File: src/rtl/tick_seq_pkg.sv
// tick_seq_pkg -- shared constants for the tick sequencer.
//   ST_IDLE / ST_RUN / ST_DONE : sequencer state encoding (0 / 1 / 2)
//   STEPS_DEFAULT              : default number of sequence table entries
//   RPT_W                      : width of the per-entry repeat count
package tick_seq_pkg;

  localparam logic [1:0] ST_IDLE = 2'd0;
  localparam logic [1:0] ST_RUN  = 2'd1;
  localparam logic [1:0] ST_DONE = 2'd2;

  localparam int STEPS_DEFAULT = 4;
  localparam int RPT_W         = 8;

endpackage

File: src/rtl/tick_sequencer_period_counter.sv
// period_counter -- divide-by-(M+1) counter with square-ish output.
//   clk    : clock, rising edge
//   reset  : asynchronous active-low reset
//   en     : count enable (high while the sequencer runs)
//   clr    : synchronous clear of the count, wins over en
//   m      : divide value M; period is M+1 cycles
//   q      : 0 while cnt < M/2, 1 otherwise; 0 when not enabled
//   tick   : 1 in the cycle where cnt == M while enabled
module period_counter #(
  parameter int N = 24
) (
  input  logic         clk,
  input  logic         reset,
  input  logic         en,
  input  logic         clr,
  input  logic [N-1:0] m,
  output logic         q,
  output logic         tick
);

  logic [N-1:0] cnt;

  always_ff @(posedge clk or negedge reset) begin
    if (!reset) begin
      cnt <= '0;
    end else if (clr) begin
      cnt <= '0;
    end else if (en) begin
      cnt <= (cnt == m) ? '0 : cnt + N'(1);
    end
  end

  // With M=0 the count sits at 0 and 0 >= 0, so q stays 1 and every cycle ticks.
  assign q    = en && (cnt >= (m >> 1));
  assign tick = en && (cnt == m);

endmodule

File: src/rtl/tick_sequencer.sv
// tick_sequencer -- steps through a table of (divide M, repeat count) entries,
// producing a divided clock q and a tick pulse at every period end.
//   clk      : clock, rising edge
//   reset    : asynchronous active-low reset; clears FSM and the whole table
//   start    : begin the sequence at step 0 (from IDLE or DONE)
//   stop     : abort to IDLE (from RUN or DONE); beats start in the same cycle
//   cfg_wr   : table write strobe, honoured only outside RUN
//   cfg_addr : table entry index
//   cfg_div  : divide value M for the entry
//   cfg_rpt  : number of periods for the entry (0 behaves as 1)
//   q        : divided output, 0 outside RUN
//   tick     : one-cycle pulse at each period end
//   step     : active table entry
//   busy     : high in RUN
//   done     : high in DONE
// Build option: define TICK_SEQ_LOOP_EN to wrap from the last step back to
// step 0 instead of finishing in DONE.
// Handshake: start/stop/cfg_wr are level-sampled single-cycle strobes; each is
// acted on at the rising edge where it is high, no acknowledge is returned.
module tick_sequencer
  import tick_seq_pkg::*;
#(
  parameter int N     = 24,
  parameter int STEPS = STEPS_DEFAULT,
  localparam int AW   = (STEPS > 1) ? $clog2(STEPS) : 1
) (
  input  logic             clk,
  input  logic             reset,
  input  logic             start,
  input  logic             stop,
  input  logic             cfg_wr,
  input  logic [AW-1:0]    cfg_addr,
  input  logic [N-1:0]     cfg_div,
  input  logic [RPT_W-1:0] cfg_rpt,
  output logic             q,
  output logic             tick,
  output logic [AW-1:0]    step,
  output logic             busy,
  output logic             done
);

  localparam logic [AW-1:0] LAST_STEP = AW'(STEPS - 1);

  logic [N-1:0]     div_tab [STEPS];
  logic [RPT_W-1:0] rpt_tab [STEPS];

  logic [1:0]       state, state_n;
  logic [AW-1:0]    step_n;
  logic [RPT_W-1:0] pcount, pcount_n;
  logic             clr;
  logic [RPT_W-1:0] eff_rpt;
  logic [RPT_W:0]   pcount_inc;
  logic             last_period;

  // Table: cleared by reset, writable only while the sequence is not running.
  always_ff @(posedge clk or negedge reset) begin
    if (!reset) begin
      for (int i = 0; i < STEPS; i++) begin
        div_tab[i] <= '0;
        rpt_tab[i] <= '0;
      end
    end else if (cfg_wr && (state != ST_RUN)) begin
      div_tab[cfg_addr] <= cfg_div;
      rpt_tab[cfg_addr] <= cfg_rpt;
    end
  end

  // A repeat count of 0 runs one period, same as 1.
  assign eff_rpt     = (rpt_tab[step] == '0) ? RPT_W'(1) : rpt_tab[step];
  assign pcount_inc  = {1'b0, pcount} + {{RPT_W{1'b0}}, 1'b1};
  assign last_period = (pcount_inc >= {1'b0, eff_rpt});

  always_comb begin
    state_n  = state;
    step_n   = step;
    pcount_n = pcount;
    // Holding the counter cleared outside RUN guarantees cnt=0 on RUN entry.
    clr      = (state != ST_RUN);
    case (state)
      ST_IDLE, ST_DONE: begin
        if (stop) begin
          state_n  = ST_IDLE;
          step_n   = '0;
          pcount_n = '0;
        end else if (start) begin
          state_n  = ST_RUN;
          step_n   = '0;
          pcount_n = '0;
        end
      end
      ST_RUN: begin
        if (stop) begin
          state_n  = ST_IDLE;
          step_n   = '0;
          pcount_n = '0;
          clr      = 1'b1;
        end else if (tick) begin
          if (last_period) begin
            pcount_n = '0;
            clr      = 1'b1;
            if (step == LAST_STEP) begin
`ifdef TICK_SEQ_LOOP_EN
              step_n = '0;
`else
              state_n = ST_DONE;
`endif
            end else begin
              step_n = step + AW'(1);
            end
          end else begin
            pcount_n = pcount + RPT_W'(1);
          end
        end
      end
      default: begin
        state_n  = ST_IDLE;
        step_n   = '0;
        pcount_n = '0;
      end
    endcase
  end

  always_ff @(posedge clk or negedge reset) begin
    if (!reset) begin
      state  <= ST_IDLE;
      step   <= '0;
      pcount <= '0;
    end else begin
      state  <= state_n;
      step   <= step_n;
      pcount <= pcount_n;
    end
  end

  assign busy = (state == ST_RUN);
  assign done = (state == ST_DONE);

  period_counter #(.N(N)) u_period_counter (
    .clk   (clk),
    .reset (reset),
    .en    (busy),
    .clr   (clr),
    .m     (div_tab[step]),
    .q     (q),
    .tick  (tick)
  );

endmodule

File: config.mk
export PLATFORM = ihp-sg13g2
export DESIGN_NAME = tick_sequencer
export DESIGN_NICKNAME = d
export VERILOG_FILES = /design/src/rtl/tick_seq_pkg.sv /design/src/rtl/tick_sequencer_period_counter.sv /design/src/rtl/tick_sequencer.sv
export SDC_FILE = /design/constraint.sdc
export NUM_CORES = 1
export LEC_CHECK = 0
export ABC_AREA = 1
export BUFFER_PORTS_ARGS = -buffer_cell sg13g2_buf_2
export CORE_MARGIN = 35
export CORE_UTILIZATION = 61
export DETAILED_ROUTE_END_ITERATION = 10
export PLACE_DENSITY_LB_ADDON = 0.08
export SLEW_MARGIN = 30
export SYNTH_ARGS = -nofsm -noshare
export SYNTH_HDL_FRONTEND = slang
export SYNTH_SLANG_ARGS = --single-unit
File: constraint.sdc
create_clock -name clk -period 2.34 [get_ports clk]
set_input_delay 0.117 -clock clk [delete_from_list [all_inputs] [get_ports clk]]
set_output_delay 0.117 -clock clk [all_outputs]
set_load 0.005 [all_outputs]
# After elaboration in Yosys (flattened, before gate mapping)

Cells that the tools add are included.

Register bits after elaboration: 164
Input bits: 39
Output and inout port bits: 6
Word-level logic and storage cells: 84

$add $sub $neg: 4
$lt $le $gt $ge: 5
Eq/ne operators: 10
Multiplexer cells: 40
Bitwise logic cells: 2
Reduce and logical (&&, ||, !) cells: 11

Operators by type and width:

| cell                                                      | count |
|---|---|
| two-way mux 24 bit                                        | 6 |
| bitwise mux 96 bit                                        | 1 |
| two-way mux 8 bit                                         | 9 |
| binary-select mux 24 bit (select 2 bit)                   | 1 |
| demux 24 bit (select 2 bit)                               | 1 |
| bitwise mux 32 bit                                        | 1 |
| adder 24 x 1 -> 24 bit (second input constant)            | 1 |
| equality test 24 bit                                      | 1 |
| greater-or-equal comparator 24 x 23 -> 1 bit              | 1 |
| two-way mux 2 bit                                         | 12 |
| binary-select mux 8 bit (select 2 bit)                    | 1 |
| demux 8 bit (select 2 bit)                                | 1 |
| case mux 8 bit (2 select lines)                           | 1 |
| != test 3 bit (second input constant)                     | 5 |
| adder 8 x 1 -> 9 bit (second input constant)              | 1 |
| greater-or-equal comparator 9 x 8 -> 1 bit                | 1 |
| adder 8 x 1 -> 8 bit (second input constant)              | 1 |
| zero test 8 bit                                           | 1 |
| case mux 2 bit (2 select lines)                           | 2 |
| AND reduction 4 bit                                       | 2 |
| greater-or-equal comparator 3 bit (second input constant) | 2 |
| NOT 2 -> 3 bit                                            | 2 |
| equality test 2 bit (second input constant)               | 2 |
| logical AND 1 bit                                         | 4 |
| 9 further kinds                                           | 12 |

# Longest topological paths before layout

Gate-level depths: netlist of the first run.

Depth after elaboration: 12
Gate-level depth with buffers: 22
Mapped depth without buffers: 19

# By module

From an unflattened synthesis of the first run, not the netlist that was laid out.

Cells, all modules: 1049
Area, all modules: 15555.2 µm²

By module, submodules not included:

| module         | instances | cells an instance | area an instance (µm²) |
|---|---|---|---|
| tick_sequencer | 1         | 743               | 11937.7 |
| period_counter | 1         | 306               | 3617.4 |

# Worst setup path after synthesis of the first run

No wires, ideal clock.

Path type: flip-flop to flip-flop
Start point: register step[1]
End point: register state[0]
Library setup time: 0.120 ns
Data arrival time: 1.660 ns
Data required time: 2.220 ns
Setup slack: 0.560 ns
Cell stages (with the launch flop): 17
Clock period less this slack: 1.780 ns
Cell sequence: dfrbpq_1 > buf_4 > inv_4 > nor2_2 > buf_2 > buf_4 > a22oi_1 > o21ai_1 > xnor2_1 > nor2_1 > nand2_1 > nor2_1 > nand3_1 > a21oi_1 > buf_2 > nand4_1 > nand2_1

Word-level cells in the longest chain between the ends: 9
Elaborated cells on any way between the ends: 17

Ends and longest elaborated chain:

| item                                                 | RTL line                                    | text |
|---|---|---|
| start: declaration                                   | tick_sequencer.sv:37                        | `output logic [AW-1:0] step,` |
| start signal: assignment                             | tick_sequencer.sv:130                       | `step <= step_n;` |
| NOT 2 -> 3 bit (implied by the code)                 | tick_sequencer.sv:69, tick_sequencer.sv:143 |  |
| binary-select mux 8 bit (select 2 bit)               | tick_sequencer.sv:69                        | `assign eff_rpt = (rpt_tab[step] == '0) ? RPT_W'(1) : rpt_tab[step];` |
| two-way mux 8 bit (implied by the code) (2 in a row) | tick_sequencer.sv:69                        |  |
| zero test 8 bit                                      | tick_sequencer.sv:69                        |  |
| two-way mux 8 bit                                    | tick_sequencer.sv:69                        |  |
| greater-or-equal comparator 9 x 8 -> 1 bit           | tick_sequencer.sv:71                        | `assign last_period = (pcount_inc >= {1'b0, eff_rpt});` |
| != test 3 bit (no line)                              | -                                           |  |
| AND reduction 4 bit (no line) (*)                    | -                                           |  |
| end signal: assignment                               | tick_sequencer.sv:129                       | `state <= state_n;` |
| end: declaration                                     | tick_sequencer.sv:47                        | `logic [1:0] state, state_n;` |

Every way passes the cells marked *; elsewhere a longest branch is shown, timed or not. The select of a mux whose other input is x is not followed.
A chain may end at the register's enable or synchronous reset.

# Final worst setup path of the first run

Start point: register step[1]
End point: output port q

Word-level cells in the longest chain between the ends: 6

Ends and longest elaborated chain:

| item                                                  | RTL line                            | text |
|---|---|---|
| NOT 2 -> 3 bit (implied by the code)                  | tick_sequencer.sv:143               | `.m (div_tab[step]),` |
| binary-select mux 24 bit (select 2 bit)               | tick_sequencer.sv:143               |  |
| two-way mux 24 bit (implied by the code) (2 in a row) | tick_sequencer.sv:143               |  |
| greater-or-equal comparator 24 x 23 -> 1 bit          | tick_sequencer_period_counter.sv:34 | `assign q = en && (cnt >= (m >> 1));` |
| logical AND 1 bit                                     | tick_sequencer_period_counter.sv:34 |  |
| end: declaration                                      | tick_sequencer.sv:35                | `output logic q,` |

No other way between the ends. The select of a mux whose other input is x is not followed.

==> flow_metrics.env, run 1 <==
export IMPL_core_area_sq_um=24500
export IMPL_drv_fanout=1
export IMPL_cts_root_buf="buf_8"
export IMPL_hold_viol=0
export IMPL_period_needed_ns=2.16
export IMPL_p_leak_nw=516
export IMPL_switching_power_mw=2.61
export IMPL_power_frac_comb=0.211
export IMPL_wire_per_inst_um=25.2
export IMPL_timing_final_crit_share=0.921
export IMPL_wl_mm=31.0
export IMPL_drc=0
export IMPL_yosysTopAreaCellShare=0.527
export IMPL_clock_fmax_ghz=0.464
export IMPL_grt_pass1_vias=7716
export IMPL_grt_pass1_wl_mm=49.1
export IMPL_rsz0062_at_grt="no"
export IMPL_synth_area_sq_um=15200
export IMPL_fin_tns_setup_ns=0
export IMPL_antenna_found_initial=0
export IMPL_die_w_um=228
export IMPL_cts_sinks=164
export IMPL_finalClockSkew_ns=0.00801
export IMPL_ys_seq_area_frac=0.527
export IMPL_p_total_mw=10.7
export IMPL_die_y_um=228
export IMPL_drv_cap=0
export IMPL_cp_start_kind="flip-flop"
export IMPL_slew_headroom=0.775
export IMPL_routed_wl_metal4_um=888
export IMPL_gp_congestion=0.508
export IMPL_switching_share=0.244
export IMPL_numCtsBuffers=49
export IMPL_viasPerCell=6.07
export IMPL_worst_ep_arrival_time_ns=2.04
export IMPL_yosysMostFrequentCell="nand2_1"
export IMPL_crit_type="flip-flop to output port"
export IMPL_start_util=0.623
export IMPL_syn_num_nets=1078
export IMPL_nets=1268
export IMPL_num_rows=41
export IMPL_synth_common_cells="268 x nand2_1, 164 x dfrbpq_1, 160 x o21ai_1, 92 x inv_1, 90 x nor2_1"
export IMPL_p_seq_frac=0.511
export IMPL_ys_warn_count=1
export IMPL_syn_area_per_cell_sq_um=14.7
export IMPL_grt_ovfl_total=0
export IMPL_endpoint_kind="output port"
export IMPL_clkLatencyLatePin_ns=0.37
export IMPL_vias=7469
export IMPL_dieArea_sq_um=52000
export IMPL_dp_hpwl_mm=23.0
export IMPL_grt_use_total=0.0794
export IMPL_cp_data_required_time_ns=2.22
export IMPL_p_int_mw=8.06
export IMPL_cts_tree="built"
export IMPL_pwr_density_cell_nw_per_um2=584
export IMPL_drt_metal2_wl_mm=15.6
export IMPL_ir_drop_mv=21.4
export IMPL_worstMarginPinSlew_ns=0.565
export IMPL_wl_metal3_mm=14.4
export IMPL_grt_max_degree=17
export IMPL_detail_route_antenna_nets=0
export IMPL_clockBufferDepth=3
export IMPL_io_pins=45
export IMPL_violations="max-fanout violations"
export IMPL_setup_violations=0
export IMPL_drt_iter0_drc=419
export IMPL_synth_cells=1039
export IMPL_path_max_fanout=8
export IMPL_synth_distinct_cells=28
export IMPL_drive_gt1_frac=0.106
export IMPL_htree_levels=5
export IMPL_areaGrowthSynthToFinish_pct=19.9
export IMPL_antenna_cells=0
export IMPL_synthTopCellsByArea="dfrbpq_1 53%, nand2_1 13%, o21ai_1 9.5%"
export IMPL_min_path_type="primary input to flip-flop"
export IMPL_first_pass_iters=5
export IMPL_status="finished with violations"
export IMPL_path_clk_slew_ns=0.03
export IMPL_io_buffers=44
export IMPL_netlist_top_cell_by_area="dfrbpq_1"
export IMPL_p_clk_frac=0.278
export IMPL_slew_violations=0
export IMPL_tap_cells=0
export IMPL_ys_ff_latch=164
export IMPL_synth_ff_type="dfrbpq_1"
[flip-flops by register name, indices dropped and copies added (netlist names)]
signal and cells:
div_tab 96, pcount 8, rpt_tab 32, state 2, step 2, u_period_counter.cnt 24
[layout by cell type (no fill, tap or decap), types with 22 or more instances in the layout]
| cell type | Yosys | routed |
|---|---|---|
| buf_1 | 37 | 95 |
| nand2b_1 | 29 | 29 |
| inv_1 | 92 | 95 |
| buf_8 | 0 | 37 |
| buf_2 | 12 | 52 |
| a22oi_1 | 34 | 34 |
| a21oi_1 | 29 | 28 |
| dlygate4sd3_1 | 0 | 35 |
| nor3_1 | 26 | 26 |
| nand2_1 | 268 | 268 |
| nor2_1 | 90 | 89 |
| dfrbpq_1 | 164 | 163 |
| o21ai_1 | 160 | 160 |
| xnor2_1 | 22 | 22 |
[worst max-delay path: stages (launching register included)]
cell      delay (ns)
dfrbpq_1        0.22
buf_1           0.14
buf_2           0.15
buf_1           0.11
nor3_1          0.14
nor2_2          0.08
inv_1           0.06
nor2_1          0.05
nand2b_1        0.08
nor3_1          0.09
nand4_1         0.11
nor2b_1         0.08
nand2_1         0.07
nand2_1         0.05
nand2_1         0.05
a21oi_1         0.09
buf_2           0.10
[layer usage]
metal | global-route usage | share of wire | up-vias
Metal5 | 0 | 0.0011 | -
Metal4 | 0 | 0.029 | 5
Metal3 | 0.134 | 0.47 | 164
Metal2 | 0.189 | 0.50 | 3419
Metal1 | - | - | 3881
[repair_timing]
action | 4_1_cts | 5_1_grt
gates resized for setup | 0 | 8
hold buffers | 35 | 0
hold endpoints to repair | 123 | 0
setup buffers | 0 | 1
setup endpoints to repair | 0 | 19
[area by class of cell]
type | count | area, sq um
timing repair buffer | 190 | 1890
clock inverter | 4 | 21.8
inverter | 95 | 528
fill | 1101 | 6200
clock buffer | 49 | 1500
multi-input combinational | 729 | 6300
sequential | 164 | 8040
[worst paths after layout]
check | start | endpoint | slack, ns | depth (start not counted)
max | step[1]$_DFFE_PN0P_ | q | 0.18 | 16
min | cfg_addr[1] | div_tab[21]$_DFFE_PN0P_ | 0.11 | 3
max reg2reg | step[1]$_DFFE_PN0P_ | pcount[2]$_DFFE_PN0P_ | 0.24 | 19
min reg2reg | div_tab[13]$_DFFE_PN0P_ | div_tab[13]$_DFFE_PN0P_ | 0.29 | 2
max in group asynchronous | reset | div_tab[91]$_DFFE_PN0P_ | 1.23 | 5
min in group asynchronous | reset | div_tab[29]$_DFFE_PN0P_ | 0.37 | 2
[per-stage QoR]
step                      cells  instance area (sq um)  hold WS, ns  setup slack [ns]   util
after floorplan            1039                  15200        0.214             0.560      -
after global placement     1141                  16100        0.277             0.224  0.659
after detailed placement   1142                  16100        0.281             0.124  0.659
after CTS                  1230                  18200       0.0929           0.00405  0.745
after global routing       1231                  18300        0.105          0.000915  0.747
final                      1231                  18300        0.107             0.184  0.747
[kinds of logic after synthesis]
logic type,share of synthesized area
xor+xnor,0.0219
buf+inv,0.0612
compound gates,0.146
simple gates,0.244
flops,0.527
[power groups by stage]
stage	clock [mW]	sequential [mW]	combinational, mW
2_1_floorplan	0	5.34	1.59
3_3_place_gp	0	5.45	2.10
3_5_place_dp	0	5.46	2.16
4_1_cts	2.97	5.44	2.22
5_1_grt	3.09	5.52	2.55
6_report	2.97	5.45	2.25
Note: power is estimated with default switching activity, not from simulation.
==> run 2, diff against run 1 <==
Settings changed: CORE_UTILIZATION 61 to 40.
Clock period 2.34 ns to 2 ns, I/O delays scaled along.
==> run 2 against run 1 <==
  * The run ends with max-fanout violations, negative setup slack unresolved
  * Critical path depth increased by 3
  * Combinational power increased by 35%
  * Sequential share of layout area is 2.1 points lower
  * Total power increased by 21%
  * Clock skew shrank 0.00076 ns
  * Highest routed layer is now Metal4
==> flow_metrics.env, run 2 (same netlist as run 1, synthesis figures left out) <==
export IMPL_wl_metal3_mm=15.7
export IMPL_first_pass_iters=4
export IMPL_hold_slack_ns=0.0328
export IMPL_grt_pass1_wl_mm=51.5
export IMPL_clockBufferDepth=3
export IMPL_areaGrowthSynthToFinish_pct=26.0
export IMPL_min_path_type="primary input to flip-flop"
export IMPL_clkLatencyLatePin_ns=0.37
export IMPL_grt_max_degree=17
export IMPL_worstMarginPinSlew_ns=0.380
export IMPL_dieArea_sq_um=70300
export IMPL_core_area_sq_um=36800
export IMPL_drt_iter0_drc=278
export IMPL_drive_gt1_frac=0.153
export IMPL_wl_mm=33.2
export IMPL_die_y_um=265
export IMPL_reg_top3="div_tab: 96 flops, rpt_tab: 32 flops, u_period_counter.cnt: 24 flops"
export IMPL_cpMaxStageDelayCell="dfrbpq_2"
export IMPL_detail_route_antenna_nets=0
export IMPL_reg2reg_to="pcount[4]$_DFFE_PN0P_"
export IMPL_tap_cells=0
export IMPL_routed_wl_metal4_um=244
export IMPL_io_pins=45
export IMPL_regMostFlops="div_tab"
export IMPL_drv_fanout=1
export IMPL_path_max_fanout=5
export IMPL_vias=7438
export IMPL_nets=1328
export IMPL_crit_end="q"
export IMPL_drt_metal2_wl_mm=17.2
export IMPL_slew_violations=0
export IMPL_antenna_cells=0
export IMPL_drv_cap=0
export IMPL_cp_common_cell="nand2_2"
export IMPL_ff2ff_setup_slack_ns=0.01
export IMPL_cts_root_buf="buf_8"
export IMPL_design_area_sq_um=19200
export IMPL_antenna_found_initial=0
export IMPL_cts_sinks=164
export IMPL_violations="max-fanout violations, negative setup slack"
export IMPL_cpPeakStageDelay_ns=0.23
export IMPL_hold_viol=0
export IMPL_cts_tree="built"
export IMPL_largest_reg_flops=96
export IMPL_io_buffers=44
export IMPL_dpl_cell_area_sq_um=16500
export IMPL_start_util=0.414
export IMPL_htree_levels=5
export IMPL_timing_rr_start="step[0]$_DFFE_PN0P_"
export IMPL_wire_per_inst_um=25.7
export IMPL_dp_hpwl_mm=25.2
export IMPL_period_needed_ns=2.06
export IMPL_top_layer="Metal4"
export IMPL_timing_final_crit_share=1.03
export IMPL_grt_use_total=0.0629
export IMPL_die_w_um=265
export IMPL_p_leak_nw=1220
export IMPL_cp_start_kind="flip-flop"
export IMPL_clock_fmax_ghz=0.486
export IMPL_setup_violations=2
export IMPL_numCtsBuffers=49
export IMPL_pwr_density_cell_nw_per_um2=671
export IMPL_gp_congestion=0.495
export IMPL_grt_ovfl_total=0
export IMPL_crit_path_start="step[0]$_DFFE_PN0P_"
export IMPL_crit_type="flip-flop to output port"
export IMPL_slew_headroom=0.848
export IMPL_worst_slack_ns=-0.0594
export IMPL_p_total_mw=12.9
export IMPL_num_rows=50
export IMPL_crit_chain="nor2_2 > buf_8 > buf_16 > buf_8 > a22oi_1 > nand2_2 > buf_2 > nor2_2 > a21oi_1 > o21ai_1 > nand2_1 > nand2_1 > nand2_1 > nand2b_1 > nand2_2 > nand2_2 > nand2_2 > a21oi_2 > buf_2"
export IMPL_layout_common_cells="247 x nand2_1, 162 x dfrbpq_1, 160 x o21ai_1"
export IMPL_ir_drop_mv=21.4
export IMPL_status="finished with violations"
export IMPL_endpoint_kind="output port"
export IMPL_reg2reg_depth=19
export IMPL_pre_cts_ws_ns=-0.00891
export IMPL_finalClockSkew_ns=0.00725
export IMPL_final_common_cell="nand2_1"
export IMPL_path_clk_slew_ns=0.03
export IMPL_rsz0062_at_grt="yes"
export IMPL_drc=0
export IMPL_viasPerCell=5.76
export IMPL_cp_data_required_time_ns=1.90
export IMPL_worst_ep_arrival_time_ns=1.96
export IMPL_grt_pass1_vias=7840
-- run 2: timing repair --
item	CTS	global route
setup buffers	21	9
gates resized for setup	53	26
hold buffers	35	0
pin swaps	16	16
setup endpoints to repair	11	34
hold endpoints to repair	131	0
-- run 2: layout make-up --
| class | count | area, sq um |
|---|---|---|
| multi-input combinational | 729 | 6440 |
| sequential | 164 | 8040 |
| clock inverter | 4 | 21.8 |
| clock buffer | 49 | 1500 |
| fill | 2144 | 17600 |
| timing repair buffer | 250 | 2670 |
| inverter | 95 | 532 |
-- run 2: worst min path at each step --
stage / end / cells past startpoint / startpoint / slack, ns
after floorplan: div_tab[0]$_DFFE_PN0P_ / 0 / reset / 0.20
after detailed placement: div_tab[54]$_DFFE_PN0P_ / 2 / div_tab[54]$_DFFE_PN0P_ / 0.28
after CTS: rpt_tab[24]$_DFFE_PN0P_ / 4 / cfg_addr[1] / 0.01
final: rpt_tab[24]$_DFFE_PN0P_ / 4 / cfg_addr[1] / 0.03
after global placement: div_tab[55]$_DFFE_PN0P_ / 2 / div_tab[55]$_DFFE_PN0P_ / 0.28
after global routing: rpt_tab[24]$_DFFE_PN0P_ / 4 / cfg_addr[1] / 0.01
-- run 2: layer usage --
metal   up-vias  track usage
Metal4        0            0
Metal3       52        0.109
Metal5        -            0
Metal2     3369        0.146
Metal1     4017            -
-- run 2: worst max-delay path, delay by kind of cell, from the launching register on --
| kind | cells | cell delay (ns) |
|---|---|---|
| buf+inv | 5 | 0.43 |
| compound gates | 4 | 0.36 |
| flops | 1 | 0.23 |
| simple gates | 10 | 0.57 |
-- run 2: per-stage QoR --
stage / utilization / instances / setup TNS (ns)
global route: 0.521 / 1291 / -2.97
global placement: 0.448 / 1175 / 0
CTS: 0.516 / 1283 / -0.167
floorplan: - / 1039 / 0
finish: 0.521 / 1291 / -0.0811
detailed placement: 0.448 / 1175 / -0.0150
-- run 2: report_power, final --
| group | internal, mW | switching (mW) | total [mW] |
|---|---|---|---|
| clock network | 2.38 | 1.11 | 3.49 |
| registers | 5.96 | 0.395 | 6.35 |
| logic | 1.38 | 1.66 | 3.04 |
==> run 3, diff against run 2 <==
Settings changed: ABC_AREA 1 to unset.
==> run 3 against run 2 <==
  * The flow still finishes with violations (max-fanout violations, negative setup slack)
  * Sequential power increased by 6.3%
  * Setup slack improved by 0.037 ns
  * Register-to-register slack about the same
  * Routed wire length decreased by 8.2%
  * Critical endpoint unchanged
  * Sequential share of layout area increased by 0.84 points
  * Global-route usage decreased by 0.79 points
  * Cell area decreased by 2.0%
  * Via count decreased by 19%
  * Clock skew about the same
  * Synthesized cell count decreased by 30%
  * Fmax increased by 1.8%
==> flow_metrics.env, run 3 <==
export IMPL_grt_util_metal4=0.000586
export IMPL_worst_slack_ns=-0.0226
export IMPL_fillers=2073
export IMPL_path_max_fanout=7
export IMPL_synthTopCellsByArea="dfrbpq_1 51%, mux2_1 15%, mux4_1 7.8%"
export IMPL_yosysTopAreaCellShare=0.514
export IMPL_ys_warn_count=1
export IMPL_cpPeakStageDelay_ns=0.29
export IMPL_cts_root_buf="buf_8"
export IMPL_endpoint_kind="output port"
export IMPL_synth_distinct_cells=34
export IMPL_largest_reg_flops=96
export IMPL_path_clk_slew_ns=0.03
export IMPL_cp_data_required_time_ns=1.90
export IMPL_numCtsBuffers=49
export IMPL_die_w_um=268
export IMPL_grt_pass1_vias=6631
export IMPL_final_common_cell="dfrbpq_1"
export IMPL_metal3_usage=0.0982
export IMPL_drv_cap=0
export IMPL_wl_metal3_mm=14.9
export IMPL_period_needed_ns=2.02
export IMPL_p_leak_nw=1350
export IMPL_synth_simple_area_share=0.115
export IMPL_worst_ep_arrival_time_ns=1.92
export IMPL_routed_wl_metal4_um=364
export IMPL_finalClockSkew_ns=0.00758
export IMPL_min_path_type="primary input to flip-flop"
export IMPL_nets=962
export IMPL_synth_common_cells="164 x dfrbpq_1, 133 x mux2_1, 50 x nor2_1, 46 x xnor2_1, 35 x inv_1"
export IMPL_layout_common_cells="163 x dfrbpq_1, 133 x mux2_1, 82 x buf_1"
export IMPL_netlist_top_cell_by_area="dfrbpq_1"
export IMPL_rsz0062_at_grt="yes"
export IMPL_io_pins=45
export IMPL_synth_area_sq_um=15600
export IMPL_antenna_cells=0
export IMPL_reg_top3="div_tab: 96 flops, rpt_tab: 32 flops, u_period_counter.cnt: 24 flops"
export IMPL_viasPerCell=6.54
export IMPL_wl_mm=30.4
export IMPL_violations="max-fanout violations, negative setup slack"
export IMPL_start_util=0.411
export IMPL_io_buffers=44
export IMPL_worstMarginPinSlew_ns=0.380
export IMPL_synth_comb_area_leader="multiplexers"
export IMPL_setup_violations=2
export IMPL_grt_use_total=0.0550
export IMPL_wire_per_inst_um=32.9
export IMPL_detail_route_antenna_nets=0
export IMPL_ir_drop_mv=8.41
export IMPL_slew_violations=0
export IMPL_clkLatencyLatePin_ns=0.37
export IMPL_syn_num_nets=765
export IMPL_crit_type="flip-flop to output port"
export IMPL_regMostFlops="div_tab"
export IMPL_dp_hpwl_mm=23.2
export IMPL_grt_max_degree=17
export IMPL_top_usage_layer="Metal2"
export IMPL_timing_final_crit_share=1.01
export IMPL_yosysMostFrequentCell="dfrbpq_1"
export IMPL_cts_tree="built"
export IMPL_cpMaxStageDelayCell="mux4_1"
export IMPL_drt_iter0_drc=247
export IMPL_pwr_density_cell_nw_per_um2=751
export IMPL_antenna_found_initial=0
export IMPL_grt_ovfl_total=0
export IMPL_drt_metal2_wl_mm=15.2
export IMPL_cp_start_kind="flip-flop"
export IMPL_p_total_mw=14.1
export IMPL_ys_ff_latch=164
export IMPL_synth_xor_area_frac=0.0464
export IMPL_dieArea_sq_um=71700
export IMPL_first_pass_iters=4
export IMPL_syn_area_per_cell_sq_um=21.5
export IMPL_htree_levels=5
export IMPL_die_y_um=268
export IMPL_status="finished with violations"
export IMPL_areaGrowthSynthToFinish_pct=20.3
export IMPL_hold_viol=0
export IMPL_synth_cells=726
export IMPL_tap_cells=0
export IMPL_synthMuxAreaShare=0.232
export IMPL_clock_fmax_ghz=0.494
export IMPL_num_rows=51
export IMPL_synth_ff_type="dfrbpq_1"
export IMPL_fin_tns_setup_ns=-0.0231
export IMPL_gp_congestion=0.492
export IMPL_core_area_sq_um=38000
export IMPL_gr_usage_metal2=0.124
export IMPL_vias=6047
export IMPL_clockBufferDepth=3
export IMPL_cts_sinks=164
export IMPL_slew_headroom=0.849
export IMPL_drv_fanout=1
export IMPL_synth_compound_area_share=0.0418
export IMPL_crit_chain="buf_16 > buf_16 > buf_1 > mux4_1 > nand2_1 > nand3b_1 > nor4_2 > nand4_1 > o21ai_1 > buf_2"
export IMPL_cp_common_cell="buf_16"
export IMPL_ys_seq_area_frac=0.514
export IMPL_drc=0
export IMPL_grt_pass1_wl_mm=46.6
export IMPL_drive_gt1_frac=0.161
[run 3: cell types whose count changed after synthesis, moves of 32 or more]
cell     delta
inv_1      -57
mux2_1    +133
mux4_1     +32
nand2_1   -236
nor2_1     -40
o21ai_1   -136
[run 3: layer usage]
metal | vias to the layer above | share of wire
Metal1 | 3146 | -
Metal2 | 2830 | 0.50
Metal3 | 71 | 0.49
Metal4 | 0 | 0.012
Metal5 | - | 0
[run 3: cell type report]
| type | count | area, sq um | share of cell area |
|---|---|---|---|
| flip-flops and latches | 164 | 8040 | 0.427 |
| multi-input cells | 473 | 6900 | 0.367 |
| repair buffers | 200 | 2170 | 0.115 |
| clock buffers | 49 | 1500 | 0.0799 |
| inverters | 35 | 191 | 0.0101 |
| clock inverters | 4 | 21.8 | 0.00116 |
[run 3: power breakdown]
group	internal [mW]	switching (mW)
logic	2.27	1.65
registers	6.24	0.510
clock network	2.38	1.09
[run 3: kinds of logic (layout without fill, tap and decap cells)]
group	Yosys count	in the layout
AO/OA/AOI/OAI	64	64
multiplexers	165	165
AND/OR/NAND/NOR	194	194
XOR/XNOR	50	50
flip-flops	164	164
buffers and inverters	89	288
[run 3: path summary, 6_finish.rpt]
kind	cells past startpoint	slack, ns	from	to
worst max-delay path	10	-0.02	step[0]$_DFFE_PN0P_	q
min in group asynchronous	2	0.38	reset	rpt_tab[19]$_DFFE_PN0P_
max in group asynchronous	5	0.97	reset	div_tab[45]$_DFFE_PN0P_
worst max register to register	13	0	step[0]$_DFFE_PN0P_	pcount[5]$_DFFE_PN0P_
worst min register to register	2	0.31	state[1]$_DFFE_PN0P_	state[1]$_DFFE_PN0P_
worst min-delay path	4	0.18	cfg_addr[0]	div_tab[84]$_DFFE_PN0P_
[run 3: worst max-delay path, delay by kind of cell (launching register included)]
kind | cells | cell delay (ns)
multiplexers | 1 | 0.29
AND/OR/NAND/NOR | 4 | 0.50
AO/OA/AOI/OAI | 1 | 0.18
buffers and inverters | 4 | 0.38
flip-flops | 1 | 0.20
[run 3: per-stage QoR]
step	setup slack, ns	util	area [sq um]	hold WS, ns	cells
3_5_place_dp	0.0112	0.428	16300	0.303	808
3_3_place_gp	0.0337	0.428	16300	0.296	808
6_report	-0.0226	0.495	18800	0.178	925
4_1_cts	-0.0407	0.490	18600	0.152	912
2_1_floorplan	0.346	-	15600	0.197	726
5_1_grt	-0.152	0.495	18800	0.167	925
[run 3: what timing repair did]
item	in CTS	in global routing
pin swaps	13	13
resized for setup	16	13
hold buffers	35	0
setup buffers	16	13
endpoints found under the hold margin	131	0
setup endpoints to repair	3	13
